### config.mk
export PLATFORM = asap7
export DESIGN_NAME = note_tick_gen
export DESIGN_NICKNAME = d
export VERILOG_FILES = /design/src/rtl/note_tick_gen.sv
export SDC_FILE = /design/constraint.sdc
export NUM_CORES = 1
export LEC_CHECK = 0
export ABC_AREA = 0
export BUFFER_PORTS_ARGS = -buffer_cell BUFx2_ASAP7_75t_R
export CORE_ASPECT_RATIO = 0.6
export CORE_UTILIZATION = 49
export CORNER = TC
export DETAILED_ROUTE_END_ITERATION = 16
export PLACE_DENSITY = 0.7
export SLEW_MARGIN = 40
export SYNTH_ARGS = -nofsm -noshare
export SYNTH_HDL_FRONTEND = slang
export SYNTH_SLANG_ARGS = --single-unit
### constraint.sdc
# times in ps, capacitances in fF
create_clock -name clk -period 560 [get_ports clk]
set_input_delay 112 -clock clk [delete_from_list [all_inputs] [get_ports clk]]
set_output_delay 112 -clock clk [all_outputs]
set_load 10 [all_outputs]
### src/rtl/note_tick_gen.sv
// note_tick_gen
//   Tone-timing stage. For each accepted note it emits `duration` one-cycle
//   tick pulses spaced `half_period` cycles apart. It also drives a square-wave
//   level that toggles on every tick, and a one-cycle done pulse when the note
//   completes normally.
//
// Handshake: a note is accepted when start=1 is sampled while the block is
//   idle (busy=0). busy stays high from the edge that accepts the note until
//   the block is idle again. start is ignored while busy. done pulses for
//   exactly one cycle at normal completion and never after abort.
//
// Ports:
//   clk          clock, all state updates on posedge
//   rst          asynchronous active-high reset
//   start        note request, sampled only in IDLE
//   half_period  cycles between ticks, sampled with start
//   duration     number of ticks to emit, sampled with start
//   abort        drop the current note, no done pulse
//   tick         one-cycle enable pulse for the downstream flop stage
//   tone         square-wave level, toggles on each tick
//   busy         note in progress
//   done         one-cycle pulse at normal completion
//   dbg_state    current FSM state (0 IDLE, 1 PLAY, 2 DONE)
module note_tick_gen #(
  parameter int PERIOD_W = 16,
  parameter int DUR_W    = 16
) (
  input  logic                clk,
  input  logic                rst,
  input  logic                start,
  input  logic [PERIOD_W-1:0] half_period,
  input  logic [DUR_W-1:0]    duration,
  input  logic                abort,
  output logic                tick,
  output logic                tone,
  output logic                busy,
  output logic                done,
  output logic [1:0]          dbg_state
);

  typedef enum logic [1:0] {
    IDLE = 2'd0,
    PLAY = 2'd1,
    DONE = 2'd2
  } state_t;

  state_t              state_q, state_d;
  logic [PERIOD_W-1:0] hp_q, hp_d;
  logic [DUR_W-1:0]    left_q, left_d;
  logic [PERIOD_W-1:0] cnt_q, cnt_d;
  logic                tick_q, tick_d;
  logic                tone_q, tone_d;
  logic                busy_q, busy_d;
  logic                done_q, done_d;

  // hp_q is at least 1 whenever PLAY is active, so this never wraps there.
  logic [PERIOD_W-1:0] hp_m1;
  assign hp_m1 = hp_q - PERIOD_W'(1);

  always_ff @(posedge clk or posedge rst) begin
    if (rst) begin
      state_q <= IDLE;
      hp_q    <= '0;
      left_q  <= '0;
      cnt_q   <= '0;
      tick_q  <= 1'b0;
      tone_q  <= 1'b0;
      busy_q  <= 1'b0;
      done_q  <= 1'b0;
    end else begin
      state_q <= state_d;
      hp_q    <= hp_d;
      left_q  <= left_d;
      cnt_q   <= cnt_d;
      tick_q  <= tick_d;
      tone_q  <= tone_d;
      busy_q  <= busy_d;
      done_q  <= done_d;
    end
  end

  // The output registers are loaded with the values that belong to the next
  // state, so the outputs always line up with the state register.
  always_comb begin
    state_d = state_q;
    hp_d    = hp_q;
    left_d  = left_q;
    cnt_d   = cnt_q;
    tick_d  = 1'b0;
    tone_d  = tone_q;
    busy_d  = busy_q;
    done_d  = 1'b0;

    unique case (state_q)
      IDLE: begin
        busy_d = 1'b0;
        tone_d = 1'b0;
        // abort is deliberately ignored here, so start wins over abort.
        if (start) begin
          busy_d = 1'b1;
          if (half_period != '0 && duration != '0) begin
            hp_d    = half_period;
            left_d  = duration;
            cnt_d   = '0;
            state_d = PLAY;
          end else begin
            // A zero-length note completes immediately without any ticks.
            state_d = DONE;
            done_d  = 1'b1;
          end
        end
      end

      PLAY: begin
        busy_d = 1'b1;
        if (abort) begin
          state_d = IDLE;
          busy_d  = 1'b0;
          tone_d  = 1'b0;
          cnt_d   = '0;
          left_d  = '0;
        end else if (left_q == '0) begin
          // The final tick is being driven this cycle. Completion follows it.
          state_d = DONE;
          done_d  = 1'b1;
          tone_d  = 1'b0;
          cnt_d   = '0;
        end else if (cnt_q == hp_m1) begin
          cnt_d  = '0;
          tick_d = 1'b1;
          tone_d = ~tone_q;
          left_d = left_q - DUR_W'(1);
        end else begin
          cnt_d = cnt_q + PERIOD_W'(1);
        end
      end

      DONE: begin
        // DONE lasts one cycle whether or not abort is high.
        state_d = IDLE;
        busy_d  = 1'b0;
        tone_d  = 1'b0;
      end

      default: begin
        state_d = IDLE;
        busy_d  = 1'b0;
        tone_d  = 1'b0;
      end
    endcase
  end

  assign tick      = tick_q;
  assign tone      = tone_q;
  assign busy      = busy_q;
  assign done      = done_q;
  assign dbg_state = state_q;

endmodule
==> results of run 1 <==
final timing paths:
check                                       start                endpoint  slack (ps)  cells past startpoint
min in group asynchronous                     rst     hp_q[9]$_DFFE_PP0P_          79                      2
max in group asynchronous                     rst    cnt_q[3]$_DFFE_PP0P_         429                      2
min reg2reg                left_q[15]$_DFFE_PP0P_  left_q[15]$_DFFE_PP0P_          72                      2
max                           hp_q[1]$_DFFE_PP0P_   left_q[0]$_DFFE_PP0P_          80                      8
min                                half_period[8]     hp_q[8]$_DFFE_PP0P_          70                      2
max reg2reg                   hp_q[1]$_DFFE_PP0P_   left_q[0]$_DFFE_PP0P_          80                      8
final cells by class:
type	instances	area, um^2
Clock buffer	5	0.510
Clock inverter	3	0.248
Fill cell	570	45.6
Inverter	33	1.47
Multi-Input combinational cell	260	28.4
Sequential cell	54	20.5
Tap cell	58	1.69
Tie cell	54	2.36
Timing Repair Buffer	44	3.25
logic make-up (layout without fill, tap and decap cells):
kind of cell | Yosys count | count (layout)
xor gates and xnor gates | 28 | 28
other | 1 | 54
and+or+nand+nor | 156 | 156
AOI/OAI and AO/OA | 76 | 76
buffers and inverters | 51 | 85
DFF | 54 | 54
per-stage QoR:
step	setup WS (ps)	hold slack, ps	total power (W)
detailed placement	88.5	72.8	0.000261
CTS	86.0	68.9	0.000317
finish	80.1	70.1	0.000317
global placement	94.2	73.0	0.000260
global route	69.8	67.0	0.000329
floorplan	140	71.3	0.000247
sequential cells by signal, indices dropped and copies added (netlist names):
register / flops
cnt_q: 16
hp_q: 16
left_q: 16
dbg_state: 2
busy: 1
done: 1
tick: 1
tone: 1
critical path: stages, from the launching register on:
cell and delay, ps:
DFFASRHQNx1 90, AND5x2 67, AND5x1 49, XNOR2x2 37
AO211x2 23, OR5x1 78, BUFx3 45, NAND2x2 34
OA211x2 36
metal layers:
metal	track usage	part of all wire	wire, um	vias up
M7	0	0	0	-
M6	0	0	0	0
M5	0.0169	0.023	24	0
M4	0.0296	0.12	130	34
M3	0.134	0.41	427	284
M2	0.245	0.44	463	2142
M1	-	-	-	1429
power by group through the flow:
stage	logic (W)	clock network (W)	registers (W)
after floorplan	0.000112	0	0.000134
after global placement	0.000118	0	0.000142
after detailed placement	0.000119	0	0.000142
after CTS	0.000120	0.0000588	0.000139
after global routing	0.000126	0.0000616	0.000141
final	0.000120	0.0000575	0.000139
cell usage in the layout (no fill, tap or decap), drive strengths merged:
master     Yosys  routed
AND5           5       5
AO32          19      19
OA211          1       1
DFFASRHQN     54      54
AND3          18      18
AND2          27      27
AO21          14      14
NAND2         33      33
AOI21          3       3
OA21          20      20
NOR2           9       9
XOR2          11      11
NAND3          2       2
AO211          2       2
OR2            6       6
BUF           18      49
AO31           1       1
AO22           6       6
OR5           11      11
XNOR2         17      17
AND4           9       9
OR4           17      17
OA22           1       1
OAI21          7       7
OR3           19      19
OAI22          2       2
INV           33      36
TIEHI          1      54
==> results.cfg, run 1 <==
[logic_synthesis]
synthCells = 366
ys_warn_count = 1
synth.most_common_cell = DFFASRHQNx1
synth_xor_area_frac = 0.0861
ys_seq_area_frac = 0.392
synth_compound_area_frac = 0.167
synthSimpleGateAreaFrac = 0.291
async_flop_share = 1.00
synthAdderAreaFrac = 0
synth_top_area_frac = 0.392
yosysUniqueCellTypes = 37
netlist_area_um2 = 52.2
synth_area_per_cell_um2 = 0.143
synth.area.top_cells = DFFASRHQNx1 (39%), NAND2x1 (5.4%), XNOR2x2 (5.2%)
yosysTopAreaCell = DFFASRHQNx1
synth_seq_cells = 54
synth-main-ff-cell = DFFASRHQNx1
synth_commonest_cells = DFFASRHQNx1 (54), INVx1 (33), NAND2x1 (32)
synth_comb_area_leader = simple AND/OR/NAND/NOR gates

[timing]
tns_ps = 0
fmax_ghz = 2.08
finalSetupViolations = 0
finalHoldViolCount = 0
period_share = 0.857
relSlewSlack = 0.434
finalCriticalPeriod_ps = 480
rsz0062_at_grt = false
skew_ps = 4.43
slew_viol_final = 0
worst_pin_slew_ps = 181

[floorplan]
start_util = 0.502
die_h_um = 9.99
std_cell_rows = 29
die_area_um2 = 153
boundaryPins = 42
dieWidth_um = 15.3
core_um2 = 104

[setup_path]
startpoint_type = flip-flop
worst-setup-path-type = flip-flop to flip-flop
end_kind = flip-flop
cp.required_ps = 605
cp_max_fo = 15
cp.arrival_ps = 525

[power_and_ir_drop]
sw_frac_of_total = 0.397
seq_power_share = 0.439
power_density_nw_per_um2 = 5430
clockPowerShare = 0.181
intPower_w = 0.000191
p_comb_frac = 0.380
total_leakage_power_nw = 38.6
ir_drop_uv = 1630
netSwitchingPower_w = 0.000126

[finish]
antenna_cells = 0
stdcell_count = 511
drive_gt1_frac = 0.338
post-route-util = 0.562
fin_nets = 488
area_growth_pct = 12.0
design_area_um2 = 58.4

[detailed_routing]
vias = 3889
avgViaCountPerCell = 7.61
drtPass1Iterations = 3
drt_wl_total_um = 1050
drc = 0
routedWlPerCell_um = 2.05
initialDrtViolationCount = 120
final_antenna_net_count = 0

[grt]
grt_pass1_wl_um = 1680
overflow = 0
track_usage = 0.0861
grt_pass1_vias = 3401
grt_max_degree = 55

[placed_design]
place.gp.congestion = 0.587
portBuffers = 41
dp_hpwl_um = 787
dp.cells = 503
place_area_um2 = 57.7

[clocking]
clk_pin_slew_ps = 32
clk_path_buf_depth = 2
clk_latency_ps = 61
holdBufCountCts = 0
post-cts-setup-buffers = 0
numCtsBuffers = 5
cts.htree.levels = 2
clkSinkCount = 54
cts_root_buffer = BUFx4
tritoncts = built
ctsResizeCount = 0

[hold_path]
hold_path.class = primary input to flip-flop

[run_status]
status = complete, no violations

[job]
maxCapViolations = 0
(Power assumes the default switching activity.)
==> run 2: changes to the inputs <==
--- a/config.mk
+++ b/config.mk
@@ -10,8 +10,10 @@
 export CORE_ASPECT_RATIO = 0.6
 export CORE_UTILIZATION = 49
 export CORNER = TC
+export CTS_BUF_LIST = BUFx8_ASAP7_75t_R BUFx16f_ASAP7_75t_R
+export CTS_CLUSTER_SIZE = 14
 export DETAILED_ROUTE_END_ITERATION = 16
-export PLACE_DENSITY = 0.7
+export PLACE_DENSITY_LB_ADDON = 0.15
 export SLEW_MARGIN = 40
 export SYNTH_ARGS = -nofsm -noshare
 export SYNTH_HDL_FRONTEND = slang
==> results.cfg, run 2 (synthesized netlist as in run 1, its figures left out) <==
[run_status]
status = complete, no violations

[setup_path]
cp.required_ps = 604
slowest_delay_ps = 86
cp_max_fo = 20
end_kind = flip-flop
worst-setup-path-type = flip-flop to flip-flop
cpMaxStageDelayCell = DFFASRHQNx1
cp.arrival_ps = 512
worstPathCellList = AND5x2, AND5x1, XNOR2x2, AO211x2, OR5x1, BUFx3, AO21x1, AND2x2
cp_top_family = simple AND/OR/NAND/NOR gates
cp.buffers_inverters = 1
startpoint_type = flip-flop

[floorplan]
boundaryPins = 42
start_util = 0.502
std_cell_rows = 29
die_h_um = 9.99
dieWidth_um = 15.3
core_um2 = 104
die_area_um2 = 153

[power_and_ir_drop]
p_total_w = 0.000334
power_density_nw_per_um2 = 5680
total_leakage_power_nw = 39.3
ir_drop_uv = 2000

[detailed_routing]
drc = 0
avgViaCountPerCell = 7.57
vias = 3876
routedWlPerCell_um = 2.05
final_antenna_net_count = 0
drtPass1Iterations = 4
drt_wl_total_um = 1050
initialDrtViolationCount = 91

[finish]
area_growth_pct = 12.9
drive_gt1_frac = 0.337
largest_registers = cnt_q: 16 flops, hp_q: 16 flops, left_q: 16 flops
multi_input_area_um2 = 28.4
seq_area_um2 = 20.5
post-route-util = 0.566
fin_nets = 489
fillers = 579
final_cell_mix = DFFASRHQNx1 (54), TIEHIx1 (54), BUFx2 (41)
antenna_cells = 0

[timing]
fmax_ghz = 2.14
tns_ps = 0
slew_viol_final = 0
finalCriticalPeriod_ps = 468
relSlewSlack = 0.502
rsz0062_at_grt = false
finalSetupViolations = 0
hold_slack_ps = 64.1
skew_ps = 3.03
period_share = 0.835
worst_pin_slew_ps = 159
finalHoldViolCount = 0

[grt]
grt_pass1_vias = 3377
track_usage = 0.0859
grt_pass1_wl_um = 1670
overflow = 0
grt_max_degree = 47

[clocking]
cts_root_buffer = BUFx8
post-cts-setup-buffers = 0
cts.htree.levels = 2
tritoncts = built
clk_pin_slew_ps = 19
clk_path_buf_depth = 2
clkSinkCount = 54
holdBufCountCts = 0
ctsResizeCount = 0
numCtsBuffers = 5
clk_latency_ps = 50

[placed_design]
dp_hpwl_um = 796
portBuffers = 41
place.gp.congestion = 0.569

[job]
maxCapViolations = 0

[hold_path]
hold_path.class = primary input to asynchronous set/reset pin
run 2: changes by cell type in the layout (fill, tap and decap cells not counted), sizes merged:
cell | before | now
BUF | 49 | 51
INV | 36 | 35
run 2: final cells by class:
cell class,instances,area share
inverters,33,0.0248
multi-input cells,260,0.483
clock buffers,6,0.0178
well taps,58,0.0287
clock inverters,2,0.00173
repair buffers,45,0.0567
tie cells,54,0.0401
flip-flops and latches,54,0.348
run 2: worst paths after layout:
kind                                     endpoint  cells past startpoint              startpoint  slack, ps
hold / removal                hp_q[9]$_DFFE_PP0P_                      2                     rst         64
hold reg to reg            left_q[15]$_DFFE_PP0P_                      2  left_q[15]$_DFFE_PP0P_         74
setup reg to reg             cnt_q[5]$_DFFE_PP0P_                      8     hp_q[1]$_DFFE_PP0P_         92
min in group clk           left_q[15]$_DFFE_PP0P_                      2  left_q[15]$_DFFE_PP0P_         74
max in group asynchronous    cnt_q[4]$_DFFE_PP0P_                      3                     rst        387
setup / recovery             cnt_q[5]$_DFFE_PP0P_                      8     hp_q[1]$_DFFE_PP0P_         92
run 2: layer usage:
layer,GRT usage,wire length (um),vias to the layer above
M1,-,-,1431
M2,0.242,482,2140
M3,0.135,418,277
M4,0.0289,123,28
M5,0.0194,27,0
M6,0,0,0
M7,0,0,-
run 2: worst reg2reg max path, stage by stage, from the launching register on:
cell and delay [ps]:
DFFASRHQNx1 86, AND5x2 68, AND5x1 50, XNOR2x2 37, AO211x2 23, OR5x1 47, BUFx3 36, AO21x1 71
AND2x2 43
run 2: report_power, final:
group	total [W]	leakage, nW	internal (W)	switching (W)
logic	0.000120	29.0	0.0000608	0.0000593
registers	0.000140	8.83	0.000112	0.0000282
clock network	0.0000739	1.51	0.0000373	0.0000365
total	0.000334	39.3	0.000210	0.000124
run 2: stage by stage:
stage | instance area, um^2 | std cells | worst slack (ps)
6_report | 58.9 | 512 | 92.3
5_1_grt | 58.9 | 512 | 76.8
4_1_cts | 58.9 | 512 | 95.1
3_5_place_dp | 57.7 | 504 | 98.2
3_3_place_gp | 57.7 | 504 | 103
2_1_floorplan | 54.5 | 419 | 140
==> run 3: changes to the inputs <==
--- a/config.mk
+++ b/config.mk
@@ -5,7 +5,7 @@
 export SDC_FILE = /design/constraint.sdc
 export NUM_CORES = 1
 export LEC_CHECK = 0
-export ABC_AREA = 0
+export ABC_AREA = 1
 export BUFFER_PORTS_ARGS = -buffer_cell BUFx2_ASAP7_75t_R
 export CORE_ASPECT_RATIO = 0.6
 export CORE_UTILIZATION = 49
==> constraint.sdc (replaced) <==
# times in ps, capacitances in fF
create_clock -name clk -period 480 [get_ports clk]
set_input_delay 96 -clock clk [delete_from_list [all_inputs] [get_ports clk]]
set_output_delay 96 -clock clk [all_outputs]
set_load 10 [all_outputs]
==> results.cfg, run 3 <==
[detailed_routing]
avgViaCountPerCell = 6.77
routedWlPerCell_um = 1.87
dr_wl_m4_um = 87
m2_length_um = 544
initialDrtViolationCount = 85
route.m3.wl_um = 491
final_antenna_net_count = 0
drc = 0
drt_wl_total_um = 1150
drtPass1Iterations = 2
vias = 4162

[grt]
gr-usage-m3 = 0.138
grt_max_degree = 41
grt_busiest_layer = M2
grt_pass1_wl_um = 1840
grtUsagem2 = 0.223
track_usage = 0.0805
use_m4 = 0.0186
grt_pass1_vias = 3724
overflow = 0

[clocking]
tritoncts = built
clkSinkCount = 54
holdBufCountCts = 0
numCtsBuffers = 5
post-cts-setup-buffers = 0
clk_path_buf_depth = 2
ctsResizeCount = 0
clk_pin_slew_ps = 20
cts_root_buffer = BUFx8
cts.htree.levels = 2
clk_latency_ps = 50

[timing]
worst_pin_slew_ps = 128
skew_ps = 2.81
period_share = 0.874
hold_slack_ps = 44.9
finalHoldViolCount = 0
finalCriticalPeriod_ps = 419
slew_viol_final = 0
rsz0062_at_grt = false
relSlewSlack = 0.600
tns_ps = 0
fmax_ghz = 2.38
finalSetupViolations = 0

[setup_path]
cp.required_ps = 512
cp.arrival_ps = 451
cp_top_family = simple AND/OR/NAND/NOR gates
cp-startpoint = hp_q[0]$_DFFE_PP0P_
worstPathCellList = NAND2x2, NOR2x2, NAND2x2, NOR2x2, XOR2x1, XOR2x2, NAND3x1, NOR2x2, NOR2x2, INVx2, OAI21x1
worstRegToRegCells = 11
cpMostUsedCell = NOR2x2
end_kind = flip-flop
r2r_slack_ps = 61
critPathCapture = tone$_DFFE_PP0P_
cp.buffers_inverters = 1
path_depth = 11
slowest_delay_ps = 104
startpoint_type = flip-flop
cpMaxStageDelayCell = DFFASRHQNx1
cp_max_fo = 14
worst-setup-path-type = flip-flop to flip-flop
rr_startpoint = hp_q[0]$_DFFE_PP0P_
r2r-end = tone$_DFFE_PP0P_

[finish]
post-route-util = 0.560
layout_commonest_cell = INVx1
largest_registers = cnt_q: 16 flops, hp_q: 16 flops, left_q: 16 flops
drive_gt1_frac = 0.274
area_growth_pct = 11.8
fin_nets = 586
final_cell_mix = INVx1 (60), NOR2x1 (59), DFFASRHQNx1 (54), TIEHIx1 (54), OAI21x1 (47)
antenna_cells = 0

[logic_synthesis]
synth_comb_area_leader = simple AND/OR/NAND/NOR gates
yosysTopAreaCell = DFFASRHQNx1
synth_seq_cells = 54
synthAdderAreaFrac = 0
synth.area.top_cells = DFFASRHQNx1 (32%), XOR2x2 (9.2%), OAI21x1 (8.7%)
ys_warn_count = 1
netlist_area_um2 = 63.1
ys_seq_area_frac = 0.325
synth_area_per_cell_um2 = 0.138
async_flop_share = 1.00
synth_top_area_frac = 0.325
synth_commonest_cells = INVx1 (60), NOR2x1 (59), DFFASRHQNx1 (54)
synthSimpleGateAreaFrac = 0.279
synth.most_common_cell = INVx1
yosysUniqueCellTypes = 34
synth-main-ff-cell = DFFASRHQNx1
synth_compound_area_frac = 0.196
synth_xor_area_frac = 0.128
synthCells = 456

[power_and_ir_drop]
netSwitchingPower_w = 0.000242
p_comb_frac = 0.515
sw_frac_of_total = 0.459
seq_power_share = 0.325
intPower_w = 0.000285
ir_drop_uv = 2250
clockPowerShare = 0.160
power_density_nw_per_um2 = 7470
total_leakage_power_nw = 46.3

[floorplan]
dieWidth_um = 16.6
die_h_um = 10.8
core_um2 = 126
boundaryPins = 42
die_area_um2 = 180
std_cell_rows = 32
start_util = 0.501

[hold_path]
hold_path.class = primary input to asynchronous set/reset pin

[placed_design]
dp_hpwl_um = 925
portBuffers = 41
place.gp.congestion = 0.573

[job]
maxCapViolations = 0

[run_status]
status = complete, no violations
==> run 3: changes by cell type after synthesis, moves of 17 or more <==
cell     before  now
AO32x1       19    1
OR3x1        19    2
XOR2x2       11   36
OAI21x1       7   47
INVx1        33   60
AND2x2       27   10
NOR2x1        9   59
==> run 3: logic make-up after synthesis <==
kind of cell | Yosys count
other | 1
flip-flops | 54
AO/OA/AOI/OAI | 109
buffers and inverters | 77
XOR/XNOR | 50
AND/OR/NAND/NOR | 165
==> run 3: worst register-to-register path, stage delays in order (launching register included) <==
cell	delay, ps
DFFASRHQNx1	104
NAND2x2	51
NOR2x2	31
NAND2x2	18
NOR2x2	16
XOR2x1	27
XOR2x2	33
NAND3x1	25
NOR2x2	23
NOR2x2	34
INVx2	24
OAI21x1	16
==> run 3: through the flow <==
step	instance area, um^2	power, W	setup WS, ps	std cells
6_report	70.5	0.000527	60.6	615
5_1_grt	70.5	0.000548	47.8	615
4_1_cts	70.0	0.000528	62.7	613
3_5_place_dp	69.0	0.000444	60.7	605
3_3_place_gp	69.0	0.000440	68.1	605
2_1_floorplan	65.4	0.000422	114	509
==> run 3: area by class of cell <==
type / count / area [um^2]
fillers: 687 / 55.5
multi-input cells: 324 / 38.0
flip-flops and latches: 54 / 20.5
repair buffers: 49 / 3.98
inverters: 62 / 2.77
tie cells: 54 / 2.36
well taps: 64 / 1.87
clock buffers: 5 / 0.875
clock inverters: 3 / 0.204
==> run 3: worst min-delay path by stage <==
stage,startpoint,endpoint
detailed placement,tone$_DFFE_PP0P_,tone$_DFFE_PP0P_
global placement,tone$_DFFE_PP0P_,tone$_DFFE_PP0P_
global route,rst,left_q[4]$_DFFE_PP0P_
finish,rst,left_q[4]$_DFFE_PP0P_
floorplan,tone$_DFFE_PP0P_,tone$_DFFE_PP0P_
CTS,half_period[15],hp_q[15]$_DFFE_PP0P_
==> run 3: layer usage <==
layer  vias up  part of all wire
M1        1586                 -
M2        2351              0.47
M3         195              0.43
M4          30             0.076
M5           0             0.023
M6           0                 0
M7           -                 0
==> run 3: power groups by stage <==
stage | clock network (W) | logic (W) | registers [W]
after floorplan | 0 | 0.000258 | 0.000164
after global placement | 0 | 0.000267 | 0.000174
after detailed placement | 0 | 0.000270 | 0.000174
after CTS | 0.0000862 | 0.000271 | 0.000171
after global routing | 0.0000899 | 0.000285 | 0.000173
final | 0.0000843 | 0.000272 | 0.000171
